**src/rtl/cb.sv**
```systemverilog
// ---------------------------------------------------------------------------
// cb : circular buffer (FIFO) with one write port and one read port.
//
// The producer can never be stalled: every enqueue is accepted. Enqueueing
// into a full buffer with no simultaneous dequeue drops everything queued so
// far and keeps only the new entry. The read side uses a valid/ready
// handshake. Outputs come only from registered state (no bypass), so an
// entry enqueued on edge N is first visible after edge N.
//
// Parameters
//   DATA_WIDTH       width of each stored entry
//   NUM_ENTRIES      depth, power of 2 and >= 2
//   LOG_NUM_ENTRIES  pointer width
//
// Ports
//   CLK        in   clock, rising edge
//   nRST       in   asynchronous active-low reset
//   enq_valid  in   enqueue request (always accepted)
//   enq_data   in   data to enqueue
//   deq_valid  out  buffer is non-empty
//   deq_data   out  entry at the head pointer (stale data when empty)
//   deq_ready  in   consumer takes the head entry this cycle
// ---------------------------------------------------------------------------
module cb #(
  parameter int DATA_WIDTH      = 32,
  parameter int NUM_ENTRIES     = 4,
  parameter int LOG_NUM_ENTRIES = $clog2(NUM_ENTRIES)
) (
  input  logic                  CLK,
  input  logic                  nRST,
  input  logic                  enq_valid,
  input  logic [DATA_WIDTH-1:0] enq_data,
  output logic                  deq_valid,
  output logic [DATA_WIDTH-1:0] deq_data,
  input  logic                  deq_ready
);

  logic [DATA_WIDTH-1:0]      mem [NUM_ENTRIES];
  logic [LOG_NUM_ENTRIES-1:0] head, tail;
  logic                       full;

  logic [LOG_NUM_ENTRIES-1:0] head_nxt, tail_nxt;
  logic [LOG_NUM_ENTRIES-1:0] head_inc, tail_inc;
  logic                       full_nxt;
  logic                       deq_fire;

  // Depth is a power of 2, so plain binary increment wraps modulo NUM_ENTRIES.
  assign head_inc = head + LOG_NUM_ENTRIES'(1);
  assign tail_inc = tail + LOG_NUM_ENTRIES'(1);

  // Outputs are pure functions of registered state.
  assign deq_valid = full | (head != tail);
  assign deq_data  = mem[head];
  assign deq_fire  = deq_valid & deq_ready;

  // NOTE: every signal written here gets a default first, so no path leaves it
  // unassigned and no latch is inferred.
  always_comb begin
    head_nxt = head;
    tail_nxt = tail;
    full_nxt = full;
    if (enq_valid && deq_fire) begin
      // Simultaneous enqueue and dequeue: occupancy unchanged, full kept.
      head_nxt = head_inc;
      tail_nxt = tail_inc;
    end else if (enq_valid) begin
      tail_nxt = tail_inc;
      if (full) begin
        // Overflow: tail == head, so the write lands on the head slot and the
        // buffer is left holding exactly the new entry.
        full_nxt = 1'b0;
      end else begin
        full_nxt = (tail_inc == head);
      end
    end else if (deq_fire) begin
      head_nxt = head_inc;
      full_nxt = 1'b0;
    end
  end

  // NOTE: sequential state uses non-blocking assignments so every register
  // samples pre-edge values regardless of statement order.
  always_ff @(posedge CLK or negedge nRST) begin
    if (!nRST) begin
      head <= '0;
      tail <= '0;
      full <= 1'b0;
    end else begin
      head <= head_nxt;
      tail <= tail_nxt;
      full <= full_nxt;
    end
  end

  // NOTE: the storage array is reset as well, because deq_data exposes the
  // head slot even when empty and must read 0 after reset.
  always_ff @(posedge CLK or negedge nRST) begin
    if (!nRST) begin
      for (int i = 0; i < NUM_ENTRIES; i++) mem[i] <= '0;
    end else if (enq_valid) begin
      mem[tail] <= enq_data;
    end
  end

endmodule

```
**config.mk**
```make
export PLATFORM = asap7
export DESIGN_NAME = cb
export DESIGN_NICKNAME = d
export VERILOG_FILES = /design/src/rtl/cb.sv
export SDC_FILE = /design/constraint.sdc
export NUM_CORES = 1
export LEC_CHECK = 0
export BUFFER_PORTS_ARGS = -buffer_cell BUFx2_ASAP7_75t_R
export CAP_MARGIN = 10
export CORE_MARGIN = 2.5
export CORE_UTILIZATION = 60
export CORNER = BC
export CTS_BUF_LIST = BUFx4_ASAP7_75t_R BUFx8_ASAP7_75t_R BUFx16f_ASAP7_75t_R
export CTS_CLUSTER_DIAMETER = 50
export DETAILED_ROUTE_END_ITERATION = 12
export PLACE_DENSITY_LB_ADDON = 0.1
export REMOVE_ABC_BUFFERS = 1
export SLEW_MARGIN = 25
export SYNTH_ARGS = -nofsm -noshare
export SYNTH_HDL_FRONTEND = slang
export SYNTH_SLANG_ARGS = --single-unit
```
**constraint.sdc**
```tcl
# times in ps, capacitances in fF
create_clock -name CLK -period 195 [get_ports CLK]
set_input_delay 39 -clock CLK [delete_from_list [all_inputs] [get_ports CLK]]
set_output_delay 39 -clock CLK [all_outputs]
set_load 5 [all_outputs]
```
==> impl_metrics.toml <==
[status]
status = "complete, but fails checks"
violations = "setup timing"

[critical_path]
critPathMaxFanout = 8
timing.rr.start = "head[1]"
critical_path_arrival_ps = 238
worstSetupStartpointType = "flip-flop"
worstSetupEndpoint = "deq_data[28]"
reg2reg_depth = 8
cp.required_ps = 156
startpoint = "head[1]"
regToRegSetupSlack_ps = 2
r2r_end = "full"
endpoint_kind = "primary output"
worstSetupPathType = "flip-flop to primary output"

[clock_tree]
htree_levels = 4
tritoncts = "done"
clk_pin_slew_worst_paths_ps = 11
root_buffer = "BUFx4"
clockBufferDepth = 2
clock-sinks = 133
numCtsBuffers = 17
clk-insertion-delay-late_ps = 78

[global_routing]
grt_pass1_vias = 6780
grt-ovfl-total = 0
groute.usage.overall_pct = 7.89
grt_pass1_wl_um = 3340
grt_max_degree = 50

[routing]
drc = 0
drtPass1Iterations = 4
vias = 7097
drt_iter0_drc = 161
wire_per_inst_um = 1.87
routed_wl_um = 2070
ant_nets = 0
vias_per_cell = 6.42

[die]
die_y_um = 18.0
core_area_sq_um = 164
num_io_pins = 69
start_util_pct = 61.5
dieWidth_um = 18.0
num_rows = 47
dieArea_sq_um = 323

[logic_synthesis]
synthTopCellsByArea = "DFFASRHQNx1 (50%), NOR2x1 (14%), AO21x1 (12%)"
ys_warn_count = 1
synth.top_cell.area_share_pct = 50.0
synth_area_sq_um = 101
yosysTopAreaCell = "DFFASRHQNx1"
synth_cell_types = 22
ys_seq_area_share_pct = 50.0
synth-seq-cells = 133
avgSynthCellArea_sq_um = 0.145
postSynthCellCount = 694

[worst_hold_path]
hp-class = "primary input to flip-flop"

[sta]
rsz0062_at_grt = "yes"
fin_crit_ps = 277
hold_ws_ps = 2.01
fin_worst_skew_ps = 5.05
slew_headroom_pct = 75.0
setup_viol = 33
max_freq_ghz = 3.61
fin_ws_ps = -82.1
tightest_slew_ps = 80.1
finalCritPeriodShare_pct = 142
drv_slew = 0
timing_hold_violations_final = 0

[layout]
fin_cells = 1106
layout-drive-gt1-share_pct = 34.1
fin_nets = 1035
num_antenna_cells = 0
area_delta_synth_final_pct = 27.3

[place]
place_ws_ps = -0.762
finalWeightedCongestion = 0.553
portBuffers = 68
placedCellCount = 972
dpl.hpwl_um = 1310

[run]
drv_cap = 0

[pwr]
leakage_nw = 62.3
finalPower_w = 0.00752
ir_worst_vdd_v = 0.0140
power.density_nw_per_um2 = 58600
==> synthesized netlist by cell type, drive strengths merged <==
master     number
AO21          193
NOR2          161
DFFASRHQN     133
INV            70
BUF            51
NAND2          33
OA211          33
AND3            6
OR3             4
XOR2            3
OA21            2
OR4             2
NAND3           1
TIEHI           1
XNOR2           1
==> state kept, by name (all words and copies together) (netlist names) <==
signal and count:
full 1, head 2, mem 128, tail 2
==> cell families after synthesis <==
kind of cell / synth area share [%]
AOI/OAI and AO/OA: 21.6
xor gates and xnor gates: 0.636
buffers and inverters: 9.39
DFF: 50.0
other: 0.0434
and+or+nand+nor: 18.3
==> critical path, cell delays in order (launching register included) <==
cell         delay [ps]
DFFASRHQNx1          42
BUFx6f               17
BUFx12f              15
BUFx12f              15
NAND2x2               6
OA211x2              26
AO21x1               16
BUFx3                17
==> metrics by stage <==
step / TNS (ps) / cell area, sq um / util, %
after floorplan: -15167 / 100 / -
after global placement: -1.85 / 112 / 68.5
after detailed placement: -2.16 / 112 / 68.5
after CTS: -2648 / 127 / 77.6
after global routing: -2922 / 128 / 78.4
final: -2647 / 128 / 78.4
==> cell type report <==
cell class	instances	area [sq um]
flip-flops and latches	133	50.4
multi-input cells	439	41.2
fillers	803	35.4
repair buffers	205	18.4
tie cells	133	5.82
clock buffers	20	5.69
inverters	70	3.12
well taps	94	2.74
clock inverters	12	0.962
==> per-layer routing <==
metal	track usage [%]	wire length (um)	part of all wire, %	vias up
M1	-	-	-	2724
M2	17.3	701	34	3839
M3	16.5	1060	51	475
M4	2.68	249	12	59
M5	1.84	57	2.8	0
M6	0	0	0	0
M7	0	0	0	-
==> how the worst min path moves through the flow <==
stage / slack, ps / from / to / depth (start not counted)
global route: -0.5 / enq_data[16] / mem[112] / 4
detailed placement: 45 / nRST / mem[91] / 1
finish: 2 / enq_data[1] / mem[33] / 4
global placement: 45 / nRST / mem[91] / 1
floorplan: 22 / nRST / full / 0
CTS: 0.02 / enq_data[14] / mem[110] / 4
==> layout by cell type, fill, tap and decap left out, types with 4 or more instances in the layout <==
master and instances:
BUFx6f 19, INVx4 6, DFFASRHQNx1 133, AO21x2 58, OR3x1 4, BUFx2 135
NOR2x1 161, NAND2x1 28, TIEHIx1 133, INVx2 4, BUFx16f 16, NAND2x2 5
BUFx12f 7, OA211x2 33, BUFx3 40, AO21x1 135, INVx1 68
==> what timing repair did <==
item,in CTS,in global routing
endpoints found under the setup margin,33,36
setup buffers,2,0
gates cloned,7,1
gates resized for setup,45,7
hold buffers,84,8
pin swaps,1,8
hold endpoints to repair,152,14
==> power by group <==
part           switching (W)  internal, W  total [W]
registers           0.000452      0.00178    0.00223
clock network       0.000501     0.000889    0.00139
logic                0.00186      0.00204    0.00390
total                0.00281      0.00471    0.00752
(Power assumes the default switching activity.)
